==> src/rtl/sisa_pkg.sv <==
`default_nettype none
// +----------------------------------------------------------------------------+
// | Module      : sisa_pkg                                                     |
// | Description : Shared sISA constants: loader framing, instruction memory    |
// |               geometry, loader state encoding and core opcodes.            |
// | Revision    : 1.0 - initial release                                        |
// +----------------------------------------------------------------------------+
package sisa_pkg;

    localparam logic [7:0] c_SYNC_DEFAULT = 8'hA5;
    localparam int         c_IMEM_DEPTH   = 16;
    localparam int         c_IMEM_ADDR_W  = 4;

    typedef enum logic [2:0] {
        ST_IDLE = 3'd0,
        ST_LEN  = 3'd1,
        ST_DATA = 3'd2,
        ST_CSUM = 3'd3,
        ST_RUN  = 3'd4
    } load_state_e;

    // Core opcodes occupy the upper nibble of each instruction byte.
    localparam logic [3:0] c_OP_NOP = 4'h0;
    localparam logic [3:0] c_OP_LDI = 4'h8;
    localparam logic [3:0] c_OP_MOV = 4'h9;
    localparam logic [3:0] c_OP_ADD = 4'hA;
    localparam logic [3:0] c_OP_SUB = 4'hB;
    localparam logic [3:0] c_OP_BNZ = 4'hC;
    localparam logic [3:0] c_OP_JMP = 4'hD;

endpackage
`default_nettype wire

==> src/rtl/sisa_prog_loader.sv <==
`default_nettype none
// +----------------------------------------------------------------------------+
// | Module      : sisa_prog_loader                                             |
// | Description : Framed byte-stream loader for the sISA instruction memory;   |
// |               holds the core in reset until a frame passes its checksum.   |
// | Revision    : 1.0 - initial release                                        |
// +----------------------------------------------------------------------------+
module sisa_prog_loader
    import sisa_pkg::*;
#(
    parameter logic [7:0] SYNC  = c_SYNC_DEFAULT,
    parameter int         DEPTH = c_IMEM_DEPTH
) (
    input  logic                       clk,
    input  logic                       rst,
    input  logic                       in_valid,
    input  logic [7:0]                 in_data,
    output logic                       in_ready,
    output logic                       mem_we,
    output logic [$clog2(DEPTH)-1:0]   mem_addr,
    output logic [7:0]                 mem_wdata,
    output logic                       cpu_rst,
    output logic                       busy,
    output logic                       done,
    output logic                       err
);

    localparam int         c_ADDR_W  = $clog2(DEPTH);
    localparam int         c_LEN_W   = c_ADDR_W + 1;
    localparam logic [7:0] c_DEPTH_B = 8'(DEPTH);

    load_state_e           r_state, w_state_nxt;
    logic [7:0]            r_sum,   w_sum_nxt;
    logic [c_LEN_W-1:0]    r_len,   w_len_nxt;
    logic [c_ADDR_W-1:0]   r_idx,   w_idx_nxt;
    logic                  r_we,    w_we_nxt;
    logic [c_ADDR_W-1:0]   r_addr,  w_addr_nxt;
    logic [7:0]            r_wdata, w_wdata_nxt;
    logic                  r_err,   w_err_nxt;

    logic                  w_hs;
    logic [7:0]            w_sum_add;
    logic [c_LEN_W-1:0]    w_idx_inc;

    assign w_hs      = in_valid & in_ready;
    assign w_sum_add = r_sum + in_data;
    assign w_idx_inc = {1'b0, r_idx} + c_LEN_W'(1);

    always_ff @(posedge clk) begin
        if (rst) begin
            r_state <= ST_IDLE;
            r_sum   <= '0;
            r_len   <= '0;
            r_idx   <= '0;
            r_we    <= 1'b0;
            r_addr  <= '0;
            r_wdata <= '0;
            r_err   <= 1'b0;
        end else begin
            r_state <= w_state_nxt;
            r_sum   <= w_sum_nxt;
            r_len   <= w_len_nxt;
            r_idx   <= w_idx_nxt;
            r_we    <= w_we_nxt;
            r_addr  <= w_addr_nxt;
            r_wdata <= w_wdata_nxt;
            r_err   <= w_err_nxt;
        end
    end

    always_comb begin
        w_state_nxt = r_state;
        w_sum_nxt   = r_sum;
        w_len_nxt   = r_len;
        w_idx_nxt   = r_idx;
        w_we_nxt    = 1'b0;
        w_addr_nxt  = r_addr;
        w_wdata_nxt = r_wdata;
        w_err_nxt   = 1'b0;

        case (r_state)
            ST_IDLE: begin
                if (w_hs && in_data == SYNC) begin
                    w_state_nxt = ST_LEN;
                end
            end
            ST_LEN: begin
                if (w_hs) begin
                    if (in_data == 8'd0 || in_data > c_DEPTH_B) begin
                        w_err_nxt   = 1'b1;
                        w_state_nxt = ST_IDLE;
                    end else begin
                        w_len_nxt   = in_data[c_LEN_W-1:0];
                        w_sum_nxt   = in_data;
                        w_idx_nxt   = '0;
                        w_state_nxt = ST_DATA;
                    end
                end
            end
            ST_DATA: begin
                // SYNC is ordinary payload here; only the byte count ends DATA.
                if (w_hs) begin
                    w_we_nxt    = 1'b1;
                    w_addr_nxt  = r_idx;
                    w_wdata_nxt = in_data;
                    w_sum_nxt   = w_sum_add;
                    w_idx_nxt   = r_idx + c_ADDR_W'(1);
                    if (w_idx_inc == r_len) begin
                        w_state_nxt = ST_CSUM;
                    end
                end
            end
            ST_CSUM: begin
                if (w_hs) begin
                    if (w_sum_add == 8'd0) begin
                        w_state_nxt = ST_RUN;
                    end else begin
                        w_err_nxt   = 1'b1;
                        w_state_nxt = ST_IDLE;
                    end
                end
            end
            ST_RUN: begin
                if (w_hs && in_data == SYNC) begin
                    w_state_nxt = ST_LEN;
                end
            end
            default: begin
                w_state_nxt = ST_IDLE;
            end
        endcase
    end

    assign in_ready  = 1'b1;
    assign mem_we    = r_we;
    assign mem_addr  = r_addr;
    assign mem_wdata = r_wdata;
    assign err       = r_err;
    assign cpu_rst   = (r_state != ST_RUN);
    assign done      = (r_state == ST_RUN);
    assign busy      = (r_state == ST_LEN) || (r_state == ST_DATA) || (r_state == ST_CSUM);

endmodule
`default_nettype wire

==> config.mk <==
export PLATFORM = ihp-sg13g2
export DESIGN_NAME = sisa_prog_loader
export DESIGN_NICKNAME = d
export VERILOG_FILES = /design/src/rtl/sisa_pkg.sv /design/src/rtl/sisa_prog_loader.sv
export SDC_FILE = /design/constraint.sdc
export NUM_CORES = 1
export LEC_CHECK = 0
export ABC_CLOCK_PERIOD_IN_PS = 2000
export BUFFER_PORTS_ARGS = -buffer_cell sg13g2_buf_2
export CAP_MARGIN = 20
export CORE_MARGIN = 24
export CORE_UTILIZATION = 59
export DETAILED_ROUTE_END_ITERATION = 8
export MAX_ROUTING_LAYER = Metal4
export PLACE_DENSITY = 0.91
export SETUP_SLACK_MARGIN = 0.15
export SYNTH_ARGS = -nofsm -noshare
export SYNTH_HDL_FRONTEND = slang
export SYNTH_SLANG_ARGS = --single-unit
==> constraint.sdc <==
create_clock -name clk -period 2 [get_ports clk]
set_clock_uncertainty 0.1 [all_clocks]
set_input_delay 0.1 -clock clk [delete_from_list [all_inputs] [get_ports clk]]
set_output_delay 0.1 -clock clk [all_outputs]
set_load 0.02 [all_outputs]
==> ihp-sg13g2_excerpts/config.mk <==
# From ihp-sg13g2/config.mk (excerpt)
# The design's config.mk overrides what is set with ?=.
export DONT_USE_CELLS += \
sg13g2_lgcp_1 \
sg13g2_sighold \
sg13g2_slgcp_1 \
sg13g2_dfrbp_2
export MIN_ROUTING_LAYER    ?= Metal2
export MAX_ROUTING_LAYER    ?= Metal5
==> ihp-sg13g2_excerpts/tech.lef <==
# From ihp-sg13g2/lef/sg13g2_tech.lef (excerpt)
LAYER Metal1
  TYPE ROUTING ;
  DIRECTION HORIZONTAL ;
  PITCH 0.42 ;
  WIDTH 0.16 ;
END Metal1
LAYER Metal2
  TYPE ROUTING ;
  DIRECTION VERTICAL ;
  PITCH 0.48 ;
  WIDTH 0.20 ;
END Metal2
LAYER Metal3
  TYPE ROUTING ;
  DIRECTION HORIZONTAL ;
  PITCH 0.42 ;
  WIDTH 0.20 ;
END Metal3
LAYER Metal4
  TYPE ROUTING ;
  DIRECTION VERTICAL ;
  PITCH 0.48 ;
  WIDTH 0.20 ;
END Metal4
LAYER Metal5
  TYPE ROUTING ;
  DIRECTION HORIZONTAL ;
  PITCH 0.42 ;
  WIDTH 0.20 ;
END Metal5
# From ihp-sg13g2/lef/sg13g2_stdcell.lef (excerpt)
SITE CoreSite
  CLASS CORE ;
  SIZE 0.48 BY 3.78 ;
END CoreSite
==> ihp-sg13g2_excerpts/setRC.tcl <==
# From ihp-sg13g2/setRC.tcl (excerpt)
# Resistance in kohm and capacitance in pF, per um of wire. Final timing uses extracted values instead.
set_layer_rc -layer Metal2 -resistance 2.53519E-03 -capacitance 1.69121E-04
set_layer_rc -layer Metal3 -resistance 1.54329E-03 -capacitance 1.82832E-04
set_layer_rc -layer Metal4 -resistance 6.31424E-04 -capacitance 1.66454E-04
set_layer_rc -layer Metal5 -resistance 6.84051E-04 -capacitance 8.57431E-05
set_wire_rc -signal -resistance 2.07259E-03 -capacitance 1.73072E-04
set_wire_rc -clock -resistance 2.48603E-03 -capacitance 1.44812E-04
==> ihp-sg13g2_excerpts/cells.lib <==
/* Excerpt of the cell library that the flow read, with its values unchanged. Cells: for some kinds
   of gate, the type with the most total area after synthesis. Some cells of the worst setup path
   after synthesis are included. Delay tables are given for some arcs of that path, cut to the rows
   and columns near its slews and loads. Of an arc's conditions, only those that set its delay on
   the path are kept. The other tables are samples, cut to their first index points. Other cells,
   attributes and tables are omitted. */
/* ihp-sg13g2/lib/sg13g2_stdcell_typ_1p20V_25C.lib */
library (sg13g2_stdcell_typ_1p20V_25C) {
  delay_model : table_lookup;
  capacitive_load_unit (1,pf);
  leakage_power_unit : "1pW";
  time_unit : "1ns";
  voltage_unit : "1V";
  nom_temperature : 25;
  nom_voltage : 1.2;
  operating_conditions (sg13g2_stdcell_typ_1p20V_25C) {
    process : 1;
    temperature : 25;
    voltage : 1.2;
  }
  lu_table_template (TIMING_DELAY_7x7ds1) {
    variable_1 : input_net_transition;
    variable_2 : total_output_net_capacitance;
  }
  power_lut_template (passive_POWER_7x1ds1) {
    variable_1 : input_transition_time;
  }
  cell (sg13g2_a21o_1) {
    area : 12.7008;
    pin (X) {
      direction : "output";
      function : "((A1*A2)+B1)";
      max_capacitance : 0.3;
      timing () {
        related_pin : "A2";
        timing_sense : positive_unate;
        timing_type : combinational;
        when : "!B1";
        cell_rise (TIMING_DELAY_7x7ds1) {
          index_1 ("0.0186, 0.0966");
          index_2 ("0.001, 0.0234, 0.039");
          values ( \
            "0.0846909, 0.155278, 0.199183", \
            "0.117911, 0.188922, 0.232824" \
          );
        }
      }
    }
    pin (A1) {
      direction : "input";
      capacitance : 0.00271758;
      rise_capacitance : 0.00270998;
      fall_capacitance : 0.00272519;
    }
    pin (A2) {
      direction : "input";
      capacitance : 0.00280734;
      rise_capacitance : 0.00285139;
      fall_capacitance : 0.00276328;
    }
    pin (B1) {
      direction : "input";
      capacitance : 0.00263163;
      rise_capacitance : 0.00269596;
      fall_capacitance : 0.00256731;
    }
  }
  cell (sg13g2_a21oi_1) {
    area : 9.072;
    cell_leakage_power : 114.477;
    pin (Y) {
      direction : "output";
      function : "!((A1*A2)+B1)";
      max_capacitance : 0.3;
    }
    pin (A1) {
      direction : "input";
      capacitance : 0.00301392;
      rise_capacitance : 0.00298592;
      fall_capacitance : 0.00304192;
    }
    pin (A2) {
      direction : "input";
      capacitance : 0.00304949;
      rise_capacitance : 0.00309582;
      fall_capacitance : 0.00300316;
    }
    pin (B1) {
      direction : "input";
      capacitance : 0.00287829;
      rise_capacitance : 0.0029488;
      fall_capacitance : 0.00280779;
    }
  }
  cell (sg13g2_a22oi_1) {
    area : 10.8486;
    pin (Y) {
      direction : "output";
      function : "!((A1*A2)+(B1*B2))";
      max_capacitance : 0.3;
      timing () {
        related_pin : "A2";
        timing_sense : negative_unate;
        timing_type : combinational;
        when : "(A1 * B1)";
        cell_fall (TIMING_DELAY_7x7ds1) {
          index_1 ("0.0186, 0.0966");
          index_2 ("0.001, 0.0234, 0.039");
          values ( \
            "0.0483823, 0.143352, 0.207556", \
            "0.0785711, 0.180684, 0.24529" \
          );
        }
      }
    }
    pin (A1) {
      direction : "input";
      capacitance : 0.00310361;
      rise_capacitance : 0.00308057;
      fall_capacitance : 0.00312665;
    }
    pin (A2) {
      direction : "input";
      capacitance : 0.00309569;
      rise_capacitance : 0.00314706;
      fall_capacitance : 0.00304433;
    }
    pin (B1) {
      direction : "input";
      capacitance : 0.00303787;
      rise_capacitance : 0.00317505;
      fall_capacitance : 0.0029007;
    }
    pin (B2) {
      direction : "input";
      capacitance : 0.00301539;
      rise_capacitance : 0.00307879;
      fall_capacitance : 0.002952;
    }
  }
  cell (sg13g2_and2_1) {
    area : 9.072;
    pin (X) {
      direction : "output";
      function : "(A*B)";
      max_capacitance : 0.3;
      timing () {
        related_pin : "B";
        timing_sense : positive_unate;
        timing_type : combinational;
        cell_rise (TIMING_DELAY_7x7ds1) {
          index_1 ("0.0186, 0.0966, 0.174");
          index_2 ("0.001, 0.0234");
          values ( \
            "0.0708644, 0.139707", \
            "0.101782, 0.171414", \
            "0.12286, 0.19369" \
          );
        }
      }
    }
    pin (A) {
      direction : "input";
      capacitance : 0.00254256;
      rise_capacitance : 0.00254437;
      fall_capacitance : 0.00254074;
    }
    pin (B) {
      direction : "input";
      capacitance : 0.00253612;
      rise_capacitance : 0.0025895;
      fall_capacitance : 0.00248274;
    }
  }
  cell (sg13g2_dfrbpq_1) {
    area : 48.9888;
    cell_leakage_power : 510.516;
    pin (Q) {
      direction : "output";
      function : "IQ";
      max_capacitance : 0.3;
      timing () {
        related_pin : "CLK";
        timing_sense : non_unate;
        timing_type : rising_edge;
        cell_rise (TIMING_DELAY_7x7ds1) {
          index_1 ("0.0186, 0.0966");
          index_2 ("0.001, 0.0234");
          values ( \
            "0.156312, 0.221556", \
            "0.193883, 0.259702" \
          );
        }
      }
    }
    pin (CLK) {
      direction : "input";
      capacitance : 0.00276968;
      rise_capacitance : 0.00296935;
      fall_capacitance : 0.00253673;
      internal_power () {
        rise_power (passive_POWER_7x1ds1) {
          index_1 ("0.0186, 0.0966, 0.174");
          values ( \
            "0.0110468, 0.0106605, 0.0106869" \
          );
        }
      }
    }
    pin (D) {
      direction : "input";
      capacitance : 0.00141962;
      rise_capacitance : 0.00140953;
      fall_capacitance : 0.00142972;
    }
    pin (RESET_B) {
      direction : "input";
      capacitance : 0.00508666;
      rise_capacitance : 0.00509659;
      fall_capacitance : 0.00507838;
    }
    ff (IQ,IQN) {
      clear : "RESET_B'";
      clocked_on : "CLK";
      next_state : "D";
    }
  }
  cell (sg13g2_mux2_1) {
    area : 18.144;
    pin (X) {
      direction : "output";
      function : "(!S*A0)+(S*A1)";
      max_capacitance : 0.3;
      timing () {
        related_pin : "S";
        timing_sense : negative_unate;
        timing_type : combinational;
        when : "(A0 * !A1)";
        cell_fall (TIMING_DELAY_7x7ds1) {
          index_1 ("0.0186, 0.0966");
          index_2 ("0.001, 0.0234");
          values ( \
            "0.138607, 0.204684", \
            "0.171992, 0.237997" \
          );
        }
      }
    }
    pin (A0) {
      direction : "input";
      capacitance : 0.00278055;
      rise_capacitance : 0.00282301;
      fall_capacitance : 0.00273808;
    }
    pin (A1) {
      direction : "input";
      capacitance : 0.00288461;
      rise_capacitance : 0.0029269;
      fall_capacitance : 0.00284232;
    }
    pin (S) {
      direction : "input";
      capacitance : 0.00505031;
      rise_capacitance : 0.00509659;
      fall_capacitance : 0.00500403;
    }
  }
  cell (sg13g2_nand2_1) {
    area : 7.2576;
    cell_leakage_power : 81.2456;
    pin (Y) {
      direction : "output";
      function : "!(A*B)";
      max_capacitance : 0.3;
    }
    pin (A) {
      direction : "input";
      capacitance : 0.00288593;
      rise_capacitance : 0.00292764;
      fall_capacitance : 0.00284422;
    }
    pin (B) {
      direction : "input";
      capacitance : 0.00297812;
      rise_capacitance : 0.00309603;
      fall_capacitance : 0.0028602;
    }
  }
  cell (sg13g2_nor2_1) {
    area : 7.2576;
    cell_leakage_power : 82.9235;
    pin (Y) {
      direction : "output";
      function : "!(A+B)";
      max_capacitance : 0.3;
    }
    pin (A) {
      direction : "input";
      capacitance : 0.00304068;
      rise_capacitance : 0.00301218;
      fall_capacitance : 0.00306918;
    }
    pin (B) {
      direction : "input";
      capacitance : 0.00291906;
      rise_capacitance : 0.00299277;
      fall_capacitance : 0.00284534;
    }
  }
  cell (sg13g2_nor4_2) {
    area : 21.7728;
    pin (Y) {
      direction : "output";
      function : "!(A+B+C+D)";
      max_capacitance : 0.6;
      timing () {
        related_pin : "C";
        timing_sense : negative_unate;
        timing_type : combinational;
        cell_rise (TIMING_DELAY_7x7ds1) {
          index_1 ("0.0186, 0.0966");
          index_2 ("0.001, 0.0468, 0.078");
          values ( \
            "0.0914896, 0.366506, 0.550948", \
            "0.115165, 0.392629, 0.577629" \
          );
        }
      }
    }
    pin (A) {
      direction : "input";
      capacitance : 0.00575888;
      rise_capacitance : 0.00569235;
      fall_capacitance : 0.0058254;
    }
    pin (B) {
      direction : "input";
      capacitance : 0.00571716;
      rise_capacitance : 0.00569981;
      fall_capacitance : 0.0057345;
    }
    pin (C) {
      direction : "input";
      capacitance : 0.00567206;
      rise_capacitance : 0.00570015;
      fall_capacitance : 0.00564397;
    }
    pin (D) {
      direction : "input";
      capacitance : 0.00553397;
      rise_capacitance : 0.00571868;
      fall_capacitance : 0.00534926;
    }
  }
  cell (sg13g2_o21ai_1) {
    area : 9.072;
    cell_leakage_power : 126.64;
    pin (Y) {
      direction : "output";
      function : "!((A1+A2)*B1)";
      max_capacitance : 0.3;
      timing () {
        related_pin : "A2";
        timing_sense : negative_unate;
        timing_type : combinational;
        cell_rise (TIMING_DELAY_7x7ds1) {
          index_1 ("0.0966, 0.174, 0.3294");
          index_2 ("0.001, 0.0234, 0.039");
          values ( \
            "0.0878974, 0.251992, 0.359716", \
            "0.108542, 0.286795, 0.394957", \
            "0.138326, 0.351492, 0.466028" \
          );
        }
      }
    }
    pin (A1) {
      direction : "input";
      capacitance : 0.00337155;
      rise_capacitance : 0.00346418;
      fall_capacitance : 0.00327892;
    }
    pin (A2) {
      direction : "input";
      capacitance : 0.0033406;
      rise_capacitance : 0.00352754;
      fall_capacitance : 0.00315366;
    }
    pin (B1) {
      direction : "input";
      capacitance : 0.00320963;
      rise_capacitance : 0.00329962;
      fall_capacitance : 0.00311964;
    }
  }
}
### The excerpt's cells in the synthesized netlist

Cells by type:

| cell type | number | area of all instances (µm²) |
|---|---|---|
| dfrbpq_1 | 34 | 1665.6 |
| nand2_1 | 51 | 370.1 |
| a21oi_1 | 33 | 299.4 |
| o21ai_1 | 20 | 181.4 |
| nor2_1 | 20 | 145.2 |
| a21o_1 | 10 | 127.0 |
| and2_1 | 14 | 127.0 |
| mux2_1 | 5 | 90.7 |
| a22oi_1 | 6 | 65.1 |
| nor4_2 | 2 | 43.5 |
| other types (29) | 95 | 1099.5 |
| total | 290 | 4214.6 |

### Slew, load and delay along the worst setup path after synthesis

OpenSTA, ideal clock, no wires.

| start of the path | value |
|---|---|
| path type | register -> register |
| clock arrival at the launching flip-flop | 0.0000 ns |

Arcs:

| cell type | timing arc | edge in and out | input slew (ns) | fanout | load (pF) | arc delay (ns) |
|---|---|---|---|---|---|---|
| dfrbpq_1 | CLK -> Q | rise -> rise | 0.0000 | 7 | 0.0213 | 0.2064 |
| a22oi_1 | A2 -> Y | rise -> fall | 0.0951 | 5 | 0.0137 | 0.1357 |
| o21ai_1 | A2 -> Y | fall -> rise | 0.1079 | 3 | 0.0089 | 0.1494 |
| a21o_2 | A1 -> X | rise -> rise | 0.1324 | 5 | 0.0179 | 0.1657 |
| and2_1 | B -> X | rise -> rise | 0.0560 | 2 | 0.0080 | 0.1072 |
| mux2_1 | S -> X | rise -> fall | 0.0465 | 2 | 0.0087 | 0.1733 |
| nor4_2 | C -> Y | fall -> rise | 0.0519 | 1 | 0.0028 | 0.1128 |
| a21o_1 | A2 -> X | rise -> rise | 0.0895 | 1 | 0.0014 | 0.1162 |

| at the end point | value |
|---|---|
| arrival time | 1.1666 ns |
| required time | 1.7833 ns |
| path slack | 0.6167 ns |

==> flow_summary.json <==
{
  "status": "completed",
  "cp.required_ns": 1.99,
  "cp_max_fo": 8,
  "placed_area_mm2": 0.00462,
  "syn-cell-area_mm2": 0.00421,
  "tightest_slew_ns": 0.265,
  "clock_sink_count": 34,
  "grt.total_usage_pct": 9.16,
  "clock_latency_ns": 0.22,
  "wl_um": 8170,
  "coreArea_mm2": 0.00671,
  "worstSetupPathType": "in -> reg",
  "drt-initial-drc-count": 164,
  "drive_above_1_share_pct": 13.2,
  "routedWlPerCell_um": 22.0,
  "cts-root-buf": "buf_4",
  "rsz0062_at_grt": "no",
  "grt_first_pass_wirelength_um": 13400,
  "p_leak_nw": 139,
  "place.gp.congestion": 0.651,
  "htreeDepth": 3,
  "clk_pin_slew_ns": 0.04,
  "fmaxAchievable_mhz": 582,
  "fin_tns_setup_ns": 0,
  "finalSetupViolCount": 0,
  "endpoint_kind": "flip-flop",
  "drt_pass1_iterations": 4,
  "syn2layout_area_growth_pct": 15.0,
  "cts.path.max_buffers": 2,
  "avgSynthCellArea_um2": 14.5,
  "grt_max_degree": 9,
  "min_from": "in_data[7]",
  "ant_nets": 0,
  "yosys.area.top_type_share_pct": 39.5,
  "yosys.area.top_type": "dfrbpq_1",
  "fp-row-count": 21,
  "synth_cells": 290,
  "dp_hpwl_um": 6380,
  "ys_seq_area_share_pct": 39.5,
  "ios": 29,
  "final_cell_area_mm2": 0.00485,
  "fin_nets": 379,
  "synth_top_cells_by_area": "dfrbpq_1, nand2_1, a21oi_1",
  "post_cts_resize_count": 0,
  "die_h_um": 133,
  "grt_pass1_vias": 2179,
  "worst_setup_path_start_kind": "input port",
  "port_buffers": 27,
  "drv_fanout": 0,
  "holdPathEnd": "mem_wdata[7]",
  "maxCapViolCount": 0,
  "diodes": 0,
  "cts_buffers": 9,
  "finalHoldViolCount": 0,
  "dieArea_mm2": 0.0176,
  "drv_slew": 0,
  "cts_setup_buffers": 0,
  "totalPowerFinal_mw": 1.48,
  "start_util_pct": 62.9,
  "die_x_um": 133,
  "holdWs_ns": 0.0209,
  "r2r_setup_slack_ns": 0.42,
  "antenna_found_initial": 0,
  "reg2reg_from": "r_sum[0]",
  "synth.yosys.warnings": 1,
  "dpl_worst_slack_ns": 0.442,
  "tritoncts": "built",
  "stdcell_count": 372,
  "drc": 0,
  "viasPerCell": 6.07,
  "ys_types": 39,
  "relSlewSlack_pct": 89.4,
  "timing.rr.end": "r_state[2]",
  "fin_ws_ns": 0.280,
  "tap_cells": 0,
  "hp-class": "in -> reg",
  "powerDensity_mw_per_mm2": 306,
  "final_util_pct": 72.3,
  "fin_crit_sh_pct": 86.0,
  "arrival_ns": 1.71,
  "vias": 2259,
  "r2r_cells": 7,
  "fin_crit_ns": 1.72,
  "place_inst": 353,
  "whs_path_depth": 3,
  "ys_ff_latch": 34,
  "overflow": 0,
  "vdd_drop_max_v": 0.00210
}
-- metal layers --
metal | track usage, % | wire [um]
Metal5 | - | 0
Metal4 | 0.341 | 498
Metal3 | 10.1 | 3530
Metal2 | 16.8 | 4150
-- sequential cells by signal, indices dropped and copies added (netlist names) --
name / count
mem_addr: 4
mem_wdata: 8
r_sum: 8
err: 1
mem_we: 1
r_state: 3
r_len: 5
r_idx: 4
-- Yosys cell counts, drive strengths merged --
cell type  count
tiehi          1
xnor2          7
xor2           4
nor2b          4
nand2b         3
mux2           6
nor4           6
nand4          5
and3           3
and2          15
buf           15
inv           10
nand3b         4
or3            6
nor2          20
a21oi         34
or2            6
a221oi         4
nand3          6
dfrbpq        34
nand2         51
a22oi          6
a21o          13
or4            2
nor3           5
o21ai         20
-- report_power, final --
| part | total (mW) | internal, mW | switching [mW] |
|---|---|---|---|
| sequential | 0.962 | 0.947 | 0.0149 |
| combinational | 0.182 | 0.0684 | 0.113 |
| clock | 0.340 | 0.174 | 0.166 |
-- cell usage in the layout, fill, tap and decap left out, types with 7 or more instances in the layout --
cell / netlist / routed
a21o_1: 10 / 10
a21oi_1: 33 / 33
and2_1: 14 / 14
buf_1: 8 / 16
buf_2: 1 / 28
buf_4: 2 / 9
dfrbpq_1: 34 / 34
inv_1: 9 / 15
nand2_1: 51 / 51
nor2_1: 20 / 20
o21ai_1: 20 / 20
tiehi: 1 / 35
xnor2_1: 7 / 7
-- critical path, stage by stage --
cell and delay (ns):
dlygate4sd3_1 0.36, buf_2 0.09, buf_1 0.13, nor4_1 0.28, nand4_1 0.20, buf_1 0.20
inv_1 0.09, and2_1 0.12, a221oi_1 0.05, nor2_1 0.11
-- worst max path at each step --
| stage | from | to | slack [ns] |
|---|---|---|---|
| 2_1_floorplan | r_sum[0] | r_state[2] | 0.62 |
| 3_3_place_gp | r_sum[1] | r_sum[4] | 0.48 |
| 3_5_place_dp | r_sum[0] | r_state[2] | 0.44 |
| 4_1_cts | in_data[6] | r_sum[4] | 0.31 |
| 5_1_grt | in_data[6] | r_sum[0] | 0.22 |
| 6_report | in_data[6] | r_sum[4] | 0.28 |
-- timing repair --
| item | in CTS | in global routing |
|---|---|---|
| endpoints found under the setup margin | 0 | 0 |
| endpoints found under the hold margin | 6 | 0 |
| hold buffers | 4 | 0 |
-- area by class of cell --
cell class,count,area (um2)
Tie cell,35,254
Clock inverter,6,32.7
Timing Repair Buffer,48,435
Fill cell,323,1860
Clock buffer,9,131
Inverter,10,56.2
Multi-Input combinational cell,230,2270
Sequential cell,34,1670
-- cells by family after synthesis --
group	Yosys count	synth area share [%]
AOI/OAI and AO/OA	77	18.7
xor gates and xnor gates	11	3.79
buffers and inverters	25	6.37
DFF	34	39.5
muxes	6	2.63
other	1	0.172
and+or+nand+nor	136	28.8
(Power assumes the default switching activity.)
